### src/rtl/mem_arbiter_if.sv
// ============================================================================
// Module      : mem_arbiter_if
// Description : Two-requester / single-RAM bus bundle for mem_arbiter.
// Revision    : 1.0 - initial release
// ============================================================================
`default_nettype none

interface mem_arbiter_if #(
  parameter int DATA_BITS = 32,
  parameter int MEM_ADDR  = 10
);
  logic                 r0_req;
  logic                 r0_we;
  logic [MEM_ADDR-1:0]  r0_addr;
  logic [DATA_BITS-1:0] r0_wdata;
  logic                 r0_gnt;
  logic                 r0_rvalid;
  logic [DATA_BITS-1:0] r0_rdata;

  logic                 r1_req;
  logic                 r1_we;
  logic [MEM_ADDR-1:0]  r1_addr;
  logic [DATA_BITS-1:0] r1_wdata;
  logic                 r1_gnt;
  logic                 r1_rvalid;
  logic [DATA_BITS-1:0] r1_rdata;

  logic                 mem_en;
  logic                 mem_we;
  logic [MEM_ADDR-1:0]  mem_addr;
  logic [DATA_BITS-1:0] mem_wdata;
  logic [DATA_BITS-1:0] mem_rdata;

  // Requesters plus the RAM model sit on the master side.
  modport master (
    output r0_req, r0_we, r0_addr, r0_wdata,
    input  r0_gnt, r0_rvalid, r0_rdata,
    output r1_req, r1_we, r1_addr, r1_wdata,
    input  r1_gnt, r1_rvalid, r1_rdata,
    input  mem_en, mem_we, mem_addr, mem_wdata,
    output mem_rdata
  );

  modport slave (
    input  r0_req, r0_we, r0_addr, r0_wdata,
    output r0_gnt, r0_rvalid, r0_rdata,
    input  r1_req, r1_we, r1_addr, r1_wdata,
    output r1_gnt, r1_rvalid, r1_rdata,
    output mem_en, mem_we, mem_addr, mem_wdata,
    input  mem_rdata
  );
endinterface

`default_nettype wire

### src/rtl/mem_arbiter.sv
// ============================================================================
// Module      : mem_arbiter
// Description : Two-port arbiter in front of a single-port synchronous RAM.
//               Fixed priority with burst limit by default; define
//               ARB_ROUND_ROBIN_EN for alternate-on-contention arbitration.
// Revision    : 1.0 - initial release
// ============================================================================
`default_nettype none

module mem_arbiter #(
  parameter int DATA_BITS = 32,
  parameter int MEM_ADDR  = 10,
  parameter int MAX_BURST = 4
) (
  input  wire logic     clk,
  input  wire logic     rst_n,
  mem_arbiter_if.slave  bus
);

  localparam int                 c_cnt_w     = $clog2(MAX_BURST + 1);
  localparam logic [c_cnt_w-1:0] c_max_burst = c_cnt_w'(MAX_BURST);
  localparam logic [c_cnt_w-1:0] c_one       = c_cnt_w'(1);

  typedef enum logic [1:0] {
    IDLE = 2'd0,
    OWN0 = 2'd1,
    OWN1 = 2'd2
  } state_t;

  state_t             r_state;
  logic [c_cnt_w-1:0] r_burst;
  logic               r_rd0;
  logic               r_rd1;

  logic               w_pick1;
  logic               w_gnt0;
  logic               w_gnt1;

  // w_pick1 decides contention only; a lone requester always wins.
`ifdef ARB_ROUND_ROBIN_EN
  assign w_pick1 = (r_state == OWN0);
`else
  assign w_pick1 = (r_state == OWN0) && (r_burst == c_max_burst);
`endif

  assign w_gnt0 = rst_n & bus.r0_req & ~(bus.r1_req &  w_pick1);
  assign w_gnt1 = rst_n & bus.r1_req & ~(bus.r0_req & ~w_pick1);

  assign bus.r0_gnt = w_gnt0;
  assign bus.r1_gnt = w_gnt1;

  always_comb begin
    bus.mem_en    = w_gnt0 | w_gnt1;
    bus.mem_we    = 1'b0;
    bus.mem_addr  = {MEM_ADDR{1'b0}};
    bus.mem_wdata = {DATA_BITS{1'b0}};
    if (w_gnt1) begin
      bus.mem_we    = bus.r1_we;
      bus.mem_addr  = bus.r1_addr;
      bus.mem_wdata = bus.r1_wdata;
    end else if (w_gnt0) begin
      bus.mem_we    = bus.r0_we;
      bus.mem_addr  = bus.r0_addr;
      bus.mem_wdata = bus.r0_wdata;
    end
  end

  always_ff @(posedge clk) begin
    if (!rst_n) begin
      r_state <= IDLE;
      r_burst <= '0;
      r_rd0   <= 1'b0;
      r_rd1   <= 1'b0;
    end else begin
      r_rd0 <= w_gnt0 & ~bus.r0_we;
      r_rd1 <= w_gnt1 & ~bus.r1_we;
      if (w_gnt0) begin
        r_state <= OWN0;
        if (r_state != OWN0)
          r_burst <= c_one;
        else if (r_burst != c_max_burst)
          r_burst <= r_burst + c_one;
      end else if (w_gnt1) begin
        r_state <= OWN1;
        if (r_state != OWN1)
          r_burst <= c_one;
        else if (r_burst != c_max_burst)
          r_burst <= r_burst + c_one;
      end else begin
        r_state <= IDLE;
        r_burst <= '0;
      end
    end
  end

  // Gating with rst_n drops a read that was in flight when reset arrives.
  assign bus.r0_rvalid = r_rd0 & rst_n;
  assign bus.r1_rvalid = r_rd1 & rst_n;
  assign bus.r0_rdata  = bus.mem_rdata;
  assign bus.r1_rdata  = bus.mem_rdata;

endmodule

`default_nettype wire

### src/flat_wrapper.sv
// flat-port wrapper written by rule: the top's interface ports become plain ports
module mem_arbiter_flat 
#(
  parameter int DATA_BITS = 32,
  parameter int MEM_ADDR  = 10,
  parameter int MAX_BURST = 4
)
  (clk, rst_n, bus_r0_req, bus_r0_we, bus_r0_addr, bus_r0_wdata, bus_r0_gnt, bus_r0_rvalid, bus_r0_rdata, bus_r1_req, bus_r1_we, bus_r1_addr, bus_r1_wdata, bus_r1_gnt, bus_r1_rvalid, bus_r1_rdata, bus_mem_en, bus_mem_we, bus_mem_addr, bus_mem_wdata, bus_mem_rdata);
  mem_arbiter_if #(.DATA_BITS(DATA_BITS), .MEM_ADDR(MEM_ADDR)) bus_i ();
  input  wire logic clk;
  input  wire logic rst_n;
  input wire logic [$bits(bus_i.r0_req)-1:0] bus_r0_req;
  input wire logic [$bits(bus_i.r0_we)-1:0] bus_r0_we;
  input wire logic [$bits(bus_i.r0_addr)-1:0] bus_r0_addr;
  input wire logic [$bits(bus_i.r0_wdata)-1:0] bus_r0_wdata;
  output wire logic [$bits(bus_i.r0_gnt)-1:0] bus_r0_gnt;
  output wire logic [$bits(bus_i.r0_rvalid)-1:0] bus_r0_rvalid;
  output wire logic [$bits(bus_i.r0_rdata)-1:0] bus_r0_rdata;
  input wire logic [$bits(bus_i.r1_req)-1:0] bus_r1_req;
  input wire logic [$bits(bus_i.r1_we)-1:0] bus_r1_we;
  input wire logic [$bits(bus_i.r1_addr)-1:0] bus_r1_addr;
  input wire logic [$bits(bus_i.r1_wdata)-1:0] bus_r1_wdata;
  output wire logic [$bits(bus_i.r1_gnt)-1:0] bus_r1_gnt;
  output wire logic [$bits(bus_i.r1_rvalid)-1:0] bus_r1_rvalid;
  output wire logic [$bits(bus_i.r1_rdata)-1:0] bus_r1_rdata;
  output wire logic [$bits(bus_i.mem_en)-1:0] bus_mem_en;
  output wire logic [$bits(bus_i.mem_we)-1:0] bus_mem_we;
  output wire logic [$bits(bus_i.mem_addr)-1:0] bus_mem_addr;
  output wire logic [$bits(bus_i.mem_wdata)-1:0] bus_mem_wdata;
  input wire logic [$bits(bus_i.mem_rdata)-1:0] bus_mem_rdata;
  assign bus_i.r0_req = bus_r0_req;
  assign bus_i.r0_we = bus_r0_we;
  assign bus_i.r0_addr = bus_r0_addr;
  assign bus_i.r0_wdata = bus_r0_wdata;
  assign bus_r0_gnt = bus_i.r0_gnt;
  assign bus_r0_rvalid = bus_i.r0_rvalid;
  assign bus_r0_rdata = bus_i.r0_rdata;
  assign bus_i.r1_req = bus_r1_req;
  assign bus_i.r1_we = bus_r1_we;
  assign bus_i.r1_addr = bus_r1_addr;
  assign bus_i.r1_wdata = bus_r1_wdata;
  assign bus_r1_gnt = bus_i.r1_gnt;
  assign bus_r1_rvalid = bus_i.r1_rvalid;
  assign bus_r1_rdata = bus_i.r1_rdata;
  assign bus_mem_en = bus_i.mem_en;
  assign bus_mem_we = bus_i.mem_we;
  assign bus_mem_addr = bus_i.mem_addr;
  assign bus_mem_wdata = bus_i.mem_wdata;
  assign bus_i.mem_rdata = bus_mem_rdata;
  mem_arbiter #(.DATA_BITS(DATA_BITS), .MEM_ADDR(MEM_ADDR), .MAX_BURST(MAX_BURST)) u_core (.clk(clk), .rst_n(rst_n), .bus(bus_i));
endmodule
### config.mk
export PLATFORM = ihp-sg13g2
export DESIGN_NAME = mem_arbiter_flat
export DESIGN_NICKNAME = d
export VERILOG_FILES = /design/src/rtl/mem_arbiter_if.sv /design/src/rtl/mem_arbiter.sv /design/src/flat_wrapper.sv
export SDC_FILE = /design/constraint.sdc
export NUM_CORES = 1
export LEC_CHECK = 0
export ABC_AREA = 1
export BUFFER_PORTS_ARGS = -buffer_cell sg13g2_buf_2
export CORE_MARGIN = 20
export CORE_UTILIZATION = 35
export DETAILED_ROUTE_END_ITERATION = 8
export MAX_ROUTING_LAYER = Metal4
export PLACE_DENSITY = 0.9
export SLEW_MARGIN = 10
export SYNTH_ARGS = -nofsm -noshare
export SYNTH_HDL_FRONTEND = slang
export SYNTH_SLANG_ARGS = --single-unit
### constraint.sdc
create_clock -name clk -period 2.69 [get_ports clk]
set_clock_uncertainty 0.05 [all_clocks]
set_input_delay 0.4035 -clock clk [delete_from_list [all_inputs] [get_ports clk]]
set_output_delay 0.4035 -clock clk [all_outputs]
set_load 0.02 [all_outputs]
Yosys cells after proc, flatten, opt, wreduce, memory -nomap -nowiden

Index checks and enable logic that the tools add are counted.

Register bits: 7
Input port bits: 122
Output and inout bits: 112

$add $sub $neg: 1
Equality and inequality tests: 5
Multiplexer cells: 13
Bitwise gates (word level): 17
Reduce and logical (&&, ||, !) cells: 2

Operators by type and width:

| kind                                                                     | number |
|---|---|
| 32-bit two-way mux                                                       | 2 |
| 10-bit two-way mux                                                       | 2 |
| 3-bit two-way mux                                                        | 5 |
| 1-bit bitwise AND                                                        | 10 |
| 1-bit NOT                                                                | 6 |
| 3-bit by 1-bit adder with 3-bit output (second input constant)           | 1 |
| 3-bit == test (second input constant)                                    | 1 |
| 1-bit two-way mux                                                        | 3 |
| 3-bit inequality test (second input constant)                            | 1 |
| 2-bit by 1-bit == test with 1-bit output (second input constant)         | 1 |
| 2-bit two-way mux                                                        | 1 |
| 2-bit by 1-bit inequality test with 1-bit output (second input constant) | 1 |
| 2-bit inequality test (second input constant)                            | 1 |
| 2-bit OR reduction                                                       | 1 |
| 1-bit logical AND                                                        | 1 |
| 1-bit bitwise OR                                                         | 1 |

Logic depth before layout (Yosys ltp)

Gate-level depths: netlist of run 1.

Word-level depth: 8
Mapped depth: 8

Worst setup path after synthesis of run 1

Ideal clock, no wire load.

Path type: input -> output
Start point: in bus_r0_req
End point: out bus_mem_wdata[10]
Arrival: 0.942 ns
Data required time: 2.237 ns
Slack: 1.295 ns
Stages on the path: 6
Cell sequence: nand2_1 > inv_1 > nand2_2 > buf_8 > buf_8 > o21ai_1

Word-level cells in the longest chain between the ends: 4
Elaborated cells on any way between the ends: 7
Those cells by class: mux (2); bitwise (5)

Ends and longest elaborated chain:

| element                                                 | line                                 | source |
|---|---|---|
| from (decl)                                             | flat_wrapper.sv:12                   | `input wire logic [$bits(bus_i.r0_req)-1:0] bus_r0_req;` |
| 1-bit bitwise AND, on equally long branches             | mem_arbiter.sv:46, mem_arbiter.sv:47 |  |
| 1-bit bitwise AND or 1-bit NOT (tied branches)          | mem_arbiter.sv:46, mem_arbiter.sv:47 |  |
| 32-bit two-way mux or 1-bit bitwise AND (tied branches) | mem_arbiter.sv:61, mem_arbiter.sv:47 |  |
| 32-bit two-way mux *                                    | mem_arbiter.sv:57                    | `if (w_gnt1) begin` |
| to (decl)                                               | flat_wrapper.sv:29                   | `output wire logic [$bits(bus_i.mem_wdata)-1:0] bus_mem_wdata;` |

Every way passes the cells marked *; elsewhere a longest branch is shown, timed or not.

Worst setup path after layout of run 1

Start point: reg u_core.r_burst[1]
End point: out bus_mem_wdata[8]

Word-level cells in the longest chain between the ends: 7
Elaborated cells on any way between the ends: 11
Those cells by class: eq/ne (1); mux (2); bitwise (7); reduce/logical (1)

Ends and longest elaborated chain:

| element                                                 | line                                 | source |
|---|---|---|
| from (decl)                                             | mem_arbiter.sv:31                    | `logic [c_cnt_w-1:0] r_burst;` |
| from (signal assigned)                                  | mem_arbiter.sv:80                    | `r_burst <= c_one;` |
| from (signal assigned)                                  | mem_arbiter.sv:82                    | `r_burst <= r_burst + c_one;` |
| from (signal assigned)                                  | mem_arbiter.sv:86                    | `r_burst <= c_one;` |
| 3-bit == test *                                         | mem_arbiter.sv:43                    | `assign w_pick1 = (r_state == OWN0) && (r_burst == c_max_burst);` |
| 1-bit logical AND *                                     | mem_arbiter.sv:43                    |  |
| 1-bit bitwise AND or 1-bit NOT (tied branches)          | mem_arbiter.sv:46, mem_arbiter.sv:47 |  |
| 1-bit NOT or 1-bit bitwise AND (tied branches)          | mem_arbiter.sv:46, mem_arbiter.sv:47 |  |
| 1-bit bitwise AND or 1-bit NOT (tied branches)          | mem_arbiter.sv:46, mem_arbiter.sv:47 |  |
| 32-bit two-way mux or 1-bit bitwise AND (tied branches) | mem_arbiter.sv:61, mem_arbiter.sv:47 |  |
| 32-bit two-way mux *                                    | mem_arbiter.sv:57                    |  |

Marked as above.

==> impl_metrics.json, run 1 <==
{
  "numPortBuffers": 137,
  "post_cts.resized_instances": 0,
  "path_clk_slew_ps": 30,
  "crit_chain": "nor3_2 > nand3_1 > nand2_2 > buf_1 > buf_1 > buf_1 > o21ai_1 > buf_2",
  "taps": 0,
  "fp.dieH_um": 122,
  "hpwlAfterDp_mm": 6.73,
  "fin_nets": 458,
  "antenna_cells": 0,
  "synth_top_area_frac": 0.198,
  "cp_max_fo": 8,
  "p_leak_nw": 211,
  "finalPower_uw": 356,
  "netlist_area_um2": 2350,
  "vias": 1513,
  "antenna_found_initial": 0,
  "pre_cts_ws_ps": 797,
  "grt_remaining_overflow": 0,
  "dpl-instance-area_um2": 3020,
  "avgSynthCellArea_um2": 9.51,
  "numCtsBuffers": 3,
  "max_cap_violations": 0,
  "power_density_nw_per_um2": 116,
  "grt_max_degree": 9,
  "cp_common_cell": "buf_1",
  "hp-class": "flop to flop",
  "rows": 20,
  "yosysWarnings": 1,
  "worst_pin_slew_ps": 185,
  "place.gp.congestion": 0.760,
  "clockBufferDepth": 2,
  "grt_pass1_vias": 1516,
  "cpPeakStageDelay_ps": 220,
  "finalHoldViolCount": 0,
  "vias_per_cell": 4.52,
  "setup_viol": 0,
  "die_area_um2": 14900,
  "drv_fanout": 0,
  "yosysMostFrequentCell": "buf_1",
  "postCtsSetupBuffers": 0,
  "cp-end-kind": "output pin",
  "finalMaxSlewViolations": 0,
  "postRouteAntennaNets": 0,
  "setup-tns-final_ps": 0,
  "slowest_stage": "dfrbpq_1",
  "crit_type": "flop to output pin",
  "wl_per_cell_um": 22.4,
  "synth-seq-cells": 7,
  "hold_buffers": 0,
  "vdd_drop_max_mv": 2.16,
  "cts-root-buf": "buf_4",
  "final_cells": 335,
  "synth_commonest_cells": "buf_1 (64), inv_1 (50), nand2_1 (47)",
  "cts_tree": "built",
  "synth.area.top_cells": "buf_1 (20%), o21ai_1 (17%), dfrbpq_1 (15%)",
  "synthToLayoutAreaGrowth_pct": 30.4,
  "grt_use_total": 0.0896,
  "fin_crit_sh": 0.712,
  "drt_iter0_drc": 85,
  "rsz0062_at_grt": "no",
  "grt_pass1_wl_mm": 10.3,
  "slew_headroom": 0.926,
  "h-tree-depth": 1,
  "startpoint_type": "flop",
  "min_period_ps": 1920,
  "setup_slack_ps": 774,
  "drive_above_1_share": 0.454,
  "design_area_um2": 3060,
  "crit_required_ps": 2240,
  "routed_wirelength_mm": 7.51,
  "max_freq_mhz": 522,
  "utilization": 0.497,
  "drcViolationCount": 0,
  "seq_area_frac_synth": 0.146,
  "synth_top_flop_cell": "dfrbpq_1",
  "die_w_um": 122,
  "synth_cell_types": 20,
  "synth_top_area_cell": "buf_1",
  "initial_core_util": 0.381,
  "dr.pass1.iters": 4,
  "clk_latency_ps": 160,
  "syn_inst": 247,
  "core_um2": 6170,
  "cp_data_arrival_time_ps": 1460,
  "status": "complete, no violations",
  "fin_hold_ws_ps": 311,
  "dp_cells": 331,
  "io_pins": 234,
  "cts.sinks": 7
}
## layer usage
metal	routed length, µm	GRT usage
Metal4	107	0.00325
Metal2	3910	0.151
Metal3	3490	0.109
Metal5	0	-
## where the power goes
part | switching, mW | internal, mW
Sequential | 0.00177 | 0.145
Clock | 0.0249 | 0.0418
Combinational | 0.0749 | 0.0678
## cells in the final DEF, fill, tap and decap left out, types with 7 or more instances in the layout
cell type  count
buf_1         15
o21ai_1       45
buf_2        137
nand2_2        7
inv_1         51
tiehi          7
nand2_1       47
dfrbpq_1       7
## flip-flops by register name, summed over array words and instances (netlist names)
name / flops
u_core.r_state: 2
u_core.r_rd0: 1
u_core.r_rd1: 1
u_core.r_burst: 3
## critical path: cells and delay by family, from the launching register on
family          cells  cell delay [ps]
buf+inv             4              590
simple gates        3              390
flops               1              220
compound gates      1               90
## area by class of cell
type | instances | area [µm²]
clock buffers | 3 | 43.5
inverters | 51 | 279
multi-input cells | 114 | 991
tie cells | 7 | 50.8
fillers | 398 | 3100
flip-flops and latches | 7 | 343
clock inverters | 1 | 5.44
repair buffers | 152 | 1350
## cells by family (layout without fill, tap and decap cells)
group	after synthesis	in the layout	synth area share
AOI/OAI and AO/OA	49	49	0.192
xor gates and xnor gates	2	2	0.0124
buffers and inverters	125	207	0.429
DFF	7	7	0.146
other	1	7	0.00309
and+or+nand+nor	63	63	0.218
## worst paths after layout
check	startpoint	endpoint	slack, ps	depth (start not counted)
worst max-delay path	u_core.r_burst[1]$_SDFF_PN0_	bus_mem_wdata[8]	770	8
worst min-delay path	u_core.r_burst[0]$_SDFF_PN0_	u_core.r_burst[1]$_SDFF_PN0_	310	2
worst max register to register	u_core.r_burst[1]$_SDFF_PN0_	u_core.r_burst[0]$_SDFF_PN0_	1570	6
worst min register to register	u_core.r_burst[0]$_SDFF_PN0_	u_core.r_burst[1]$_SDFF_PN0_	310	2
No activity file was read; power rests on OpenSTA's default activity.
==> run 2: changes to the inputs <==
--- a/config.mk
+++ b/config.mk
@@ -5,13 +5,13 @@
 export SDC_FILE = /design/constraint.sdc
 export NUM_CORES = 1
 export LEC_CHECK = 0
-export ABC_AREA = 1
+export ABC_AREA = 0
 export BUFFER_PORTS_ARGS = -buffer_cell sg13g2_buf_2
 export CORE_MARGIN = 20
-export CORE_UTILIZATION = 35
+export CORE_UTILIZATION = 33
 export DETAILED_ROUTE_END_ITERATION = 8
 export MAX_ROUTING_LAYER = Metal4
-export PLACE_DENSITY = 0.9
+export PLACE_DENSITY = 0.85
 export SLEW_MARGIN = 10
 export SYNTH_ARGS = -nofsm -noshare
 export SYNTH_HDL_FRONTEND = slang
==> constraint.sdc (replaced) <==
create_clock -name clk -period 1.79 [get_ports clk]
set_clock_uncertainty 0.05 [all_clocks]
set_input_delay 0.2685 -clock clk [delete_from_list [all_inputs] [get_ports clk]]
set_output_delay 0.2685 -clock clk [all_outputs]
set_load 0.02 [all_outputs]
==> run 2 against run 1 <==
Power increased by 54%. Die area increased by 5.6%. Clock power increased by 49%. Critical path type unchanged. Wire length increased by 7.7%. Design area increased by 7.3%. Via count increased by 13%. Highest routed layer unchanged. Critical endpoint is now bus_mem_wdata[24].
==> impl_metrics.json, run 2 <==
{
  "status": "complete, no violations",
  "drcViolationCount": 0,
  "reg.largest.list": "u_core.r_burst x3, u_core.r_state x2",
  "place.gp.congestion": 0.769,
  "setup_viol": 0,
  "fin_crit_sh": 0.923,
  "top_register": "u_core.r_burst",
  "cts_tree": "built",
  "cts-root-buf": "buf_4",
  "crit_required_ps": 1470,
  "synth_top_area_frac": 0.336,
  "h-tree-depth": 1,
  "synth.area.top_cells": "o21ai_1 (34%), buf_1 (20%), dfrbpq_1 (14%)",
  "utilization": 0.488,
  "fillers": 428,
  "synth-seq-cells": 7,
  "die_area_um2": 15700,
  "grt_pass1_vias": 1746,
  "drv_fanout": 0,
  "crit_type": "flop to output pin",
  "clockBufferDepth": 2,
  "min_period_ps": 1650,
  "dr.pass1.iters": 4,
  "yosysMostFrequentCell": "o21ai_1",
  "wl_per_cell_um": 23.3,
  "antenna_cells": 0,
  "synth_top_flop_cell": "dfrbpq_1",
  "vias_per_cell": 4.92,
  "slew_headroom": 0.926,
  "fin_nets": 470,
  "cts.sinks": 7,
  "hpwlAfterDp_mm": 7.24,
  "pre_cts_ws_ps": 194,
  "syn_inst": 252,
  "die_w_um": 125,
  "hp-class": "input pin to flop",
  "setup_slack_ps": 138,
  "path_clk_slew_ps": 30,
  "finalHoldViolCount": 0,
  "p_leak_nw": 238,
  "grt_pass1_wl_mm": 11.4,
  "grt_use_total": 0.0921,
  "cp_top_family": "buffers and inverters",
  "vdd_drop_max_mv": 1.33,
  "grt_remaining_overflow": 0,
  "max_freq_mhz": 605,
  "drt_iter0_drc": 101,
  "max_cap_violations": 0,
  "synthToLayoutAreaGrowth_pct": 37.0,
  "startpoint_type": "flop",
  "antenna_found_initial": 0,
  "cp_data_arrival_time_ps": 1330,
  "numPortBuffers": 137,
  "synth_cell_types": 20,
  "rows": 21,
  "vias": 1707,
  "power_density_nw_per_um2": 167,
  "synth_commonest_cells": "o21ai_1 (89), buf_1 (65), inv_1 (47)",
  "worst_pin_slew_ps": 185,
  "rsz0062_at_grt": "no",
  "synth_top_area_cell": "o21ai_1",
  "cp.buffers_inverters": 3,
  "cp-end-kind": "output pin",
  "postCtsSetupBuffers": 0,
  "netlist_area_um2": 2400,
  "initial_core_util": 0.356,
  "slowest_stage": "dfrbpq_1",
  "cpPeakStageDelay_ps": 210,
  "io_pins": 234,
  "drive_above_1_share": 0.429,
  "grt_max_degree": 9,
  "numCtsBuffers": 3,
  "largest_reg_flops": 3,
  "taps": 0,
  "yosysWarnings": 1,
  "layout_commonest_cell": "buf_2",
  "fp.dieH_um": 125,
  "finalMaxSlewViolations": 0,
  "seq_area_frac_synth": 0.143,
  "crit_chain": "nand2b_1 > nor4_2 > buf_1 > buf_1 > o21ai_1 > o21ai_1 > buf_2",
  "postRouteAntennaNets": 0,
  "routed_wirelength_mm": 8.09,
  "clk_latency_ps": 160,
  "layout_common_cells": "buf_2 (141), o21ai_1 (89), inv_1 (48)",
  "avgSynthCellArea_um2": 9.53,
  "setup-tns-final_ps": 0,
  "cp_max_fo": 8,
  "core_um2": 6740
}
## run 2: per-layer routing
layer | GRT usage | share of wire | vias to the layer above | wire [µm]
Metal1 | - | - | 922 | -
Metal2 | 0.141 | 0.46 | 750 | 3740
Metal3 | 0.122 | 0.53 | 35 | 4260
Metal4 | 0.00270 | 0.011 | 0 | 92
Metal5 | - | 0 | - | 0
## run 2: what timing repair did
action | in CTS | in global routing
hold buffers | 0 | 0
gates resized for setup | 0 | 1
endpoints found under the setup margin | 0 | 7
## run 2: cell type report
type	instances	area, µm²	area share
clock buffer	3	43.5	0.0132
clock inverter	1	5.44	0.00165
inverter	47	256	0.0778
multi-input combinational	118	1090	0.331
sequential	7	343	0.104
tie	7	50.8	0.0154
timing repair buffer	164	1500	0.457
## run 2: worst register-to-register path, stage delays in order (launching register included)
cell and delay (ps):
dfrbpq_1 210, nand2b_1 150, nor4_2 170, buf_1 190, buf_1 160, or2_1 100
nor2b_1 100
## run 2: logic make-up (layout without fill, tap and decap cells)
logic type / count (synthesis) / in the layout / synth area share
xor+xnor: 2 / 2 / 0.0121
flops: 7 / 7 / 0.143
other cells: 1 / 7 / 0.00302
compound gates: 91 / 91 / 0.345
simple gates: 25 / 25 / 0.0968
buf+inv: 126 / 215 / 0.401
## run 2: final timing paths
| kind | startpoint | end | slack, ps | depth (start not counted) |
|---|---|---|---|---|
| worst min register to register | u_core.r_burst[1]$_SDFF_PN0_ | u_core.r_burst[1]$_SDFF_PN0_ | 310 | 2 |
| worst max-delay path | u_core.r_burst[1]$_SDFF_PN0_ | bus_mem_wdata[24] | 140 | 7 |
| worst min-delay path | bus_r1_we | u_core.r_rd1$_SDFF_PN0_ | 180 | 2 |
| worst max register to register | u_core.r_burst[1]$_SDFF_PN0_ | u_core.r_rd1$_SDFF_PN0_ | 540 | 6 |
## run 2: stage by stage
stage / total power [mW] / hold WS (ps) / area, µm² / std cells
floorplan: 0.400 / 266 / 2440 / 258
global placement: 0.445 / 289 / 3230 / 342
detailed placement: 0.449 / 303 / 3240 / 343
CTS: 0.551 / 182 / 3290 / 347
global route: 0.575 / 187 / 3290 / 347
finish: 0.548 / 182 / 3290 / 347
## run 2: power breakdown
group          total [mW]  switching [mW]  internal (mW)
clock              0.0994          0.0364         0.0628
sequential          0.221         0.00319          0.218
combinational       0.228           0.116          0.111
==> run 3: changes to the inputs <==
--- a/config.mk
+++ b/config.mk
@@ -12,6 +12,7 @@
 export DETAILED_ROUTE_END_ITERATION = 8
 export MAX_ROUTING_LAYER = Metal4
 export PLACE_DENSITY = 0.85
+export REMOVE_ABC_BUFFERS = 1
 export SLEW_MARGIN = 10
 export SYNTH_ARGS = -nofsm -noshare
 export SYNTH_HDL_FRONTEND = slang
==> run 3 against run 2 <==
Setup slack lost 5.0 ps. Via count grew 1.5%. Design area shrank 1.5%. Non-clock buffer count shrank 3. Count of clock-buffer cells in the layout is the same. First-iteration DRC count shrank 31%. Sequential power is essentially flat. Critical path depth is the same. Worst hold slack lost 11 ps. Highest routed layer unchanged. Critical path type unchanged. Clock power grew 4%.
==> impl_metrics.json, run 3 (synthesized netlist as in run 2, its figures left out) <==
{
  "power_density_nw_per_um2": 169,
  "cts_tree": "built",
  "rows": 21,
  "fin_nets": 467,
  "place.gp.congestion": 0.793,
  "reg.largest.list": "u_core.r_burst x3, u_core.r_state x2",
  "dr.pass1.iters": 4,
  "fin_hold_ws_ps": 171,
  "fp.dieH_um": 125,
  "initial_core_util": 0.356,
  "path_clk_slew_ps": 30,
  "grt_pass1_wl_mm": 15.0,
  "grt_remaining_overflow": 0,
  "hp-class": "input pin to flop",
  "antenna_cells": 0,
  "fillers": 452,
  "largest_reg_flops": 3,
  "drcViolationCount": 0,
  "postCtsSetupBuffers": 0,
  "post_cts.resized_instances": 0,
  "rsz0062_at_grt": "no",
  "fin_crit_sh": 0.926,
  "vdd_drop_max_mv": 0.700,
  "hpwlAfterDp_mm": 9.90,
  "cp-end-kind": "output pin",
  "core_um2": 6740,
  "worst_pin_slew_ps": 174,
  "finalHoldViolCount": 0,
  "min_period_ps": 1660,
  "taps": 0,
  "finalMaxSlewViolations": 0,
  "finalPower_uw": 547,
  "crit_type": "flop to output pin",
  "drt_iter0_drc": 70,
  "numCtsBuffers": 3,
  "die_area_um2": 15700,
  "grt.metal3_usage": 0.194,
  "grt_pass1_vias": 1744,
  "cp_max_fo": 8,
  "io_pins": 234,
  "vias_per_cell": 5.04,
  "final_cells": 344,
  "hold_buffers": 0,
  "die_w_um": 125,
  "top_register": "u_core.r_burst",
  "setup_viol": 0,
  "dp_cells": 340,
  "cts.sinks": 7,
  "status": "complete, no violations",
  "numPortBuffers": 137,
  "layout_commonest_cell": "buf_2",
  "design_area_um2": 3240,
  "clockBufferDepth": 2,
  "cts-root-buf": "buf_4",
  "startpoint_type": "flop",
  "crit_required_ps": 1470,
  "dpl-instance-area_um2": 3190,
  "clk_latency_ps": 160,
  "grt_use_metal4": 0,
  "cp_data_arrival_time_ps": 1340,
  "slew_headroom": 0.930,
  "wl_per_cell_um": 32.4,
  "postRouteAntennaNets": 0,
  "grt_use_metal2": 0.168,
  "grt_max_degree": 9,
  "max_cap_violations": 0,
  "antenna_found_initial": 0,
  "drv_fanout": 0,
  "vias": 1733,
  "layout_common_cells": "buf_2 (143), o21ai_1 (89), inv_1 (48)",
  "synthToLayoutAreaGrowth_pct": 34.9,
  "grt_use_total": 0.128,
  "drive_above_1_share": 0.433,
  "routed_wirelength_mm": 11.1,
  "h-tree-depth": 1,
  "p_leak_nw": 237,
  "max_freq_mhz": 603,
  "top_usage_layer": "Metal3"
}
-- run 3: cell count changes in the layout (fill, tap and decap cells not counted), sizes merged --
cell  delta
buf      -3
-- run 3: through the flow --
| step | worst slack [ps] | setup TNS [ps] | utilization |
|---|---|---|---|
| 5_1_grt | 21.1 | 0 | 0.480 |
| 4_1_cts | 102 | 0 | 0.480 |
| 3_5_place_dp | 187 | 0 | 0.473 |
| 3_3_place_gp | 235 | 0 | 0.473 |
| 6_report | 133 | 0 | 0.480 |
| 2_1_floorplan | -287 | -12520 | - |
-- run 3: area by class of cell --
| cell class | count | area, µm² | share of cell area |
|---|---|---|---|
| inverter | 47 | 256 | 0.0790 |
| timing repair buffer | 161 | 1450 | 0.448 |
| clock inverter | 1 | 5.44 | 0.00168 |
| clock buffer | 3 | 43.5 | 0.0134 |
| sequential | 7 | 343 | 0.106 |
| multi-input combinational | 118 | 1090 | 0.336 |
| tie | 7 | 50.8 | 0.0157 |
-- run 3: final timing paths --
path | startpoint | end | slack (ps) | cells after the start
setup / recovery | u_core.r_burst[1]$_SDFF_PN0_ | bus_mem_addr[5] | 130 | 7
hold reg to reg | u_core.r_burst[1]$_SDFF_PN0_ | u_core.r_burst[1]$_SDFF_PN0_ | 300 | 2
setup reg to reg | u_core.r_burst[1]$_SDFF_PN0_ | u_core.r_rd1$_SDFF_PN0_ | 590 | 6
hold / removal | bus_r1_we | u_core.r_rd1$_SDFF_PN0_ | 170 | 2
-- run 3: critical path, stage by stage, from the launching register on --
cell      delay (ps)
dfrbpq_1         200
nand2b_1         140
nor4_2           190
buf_1            180
buf_1            200
o21ai_1           90
o21ai_1           50
buf_2            130
-- run 3: metal layers --
metal | up-vias | wire length (µm)
Metal5 | - | 0
Metal4 | 0 | 144
Metal3 | 24 | 6550
Metal2 | 795 | 4450
Metal1 | 914 | -
-- run 3: where the power goes --
group / internal [mW] / switching, mW
Sequential: 0.217 / 0.00342
Clock: 0.0629 / 0.0402
Combinational: 0.108 / 0.115
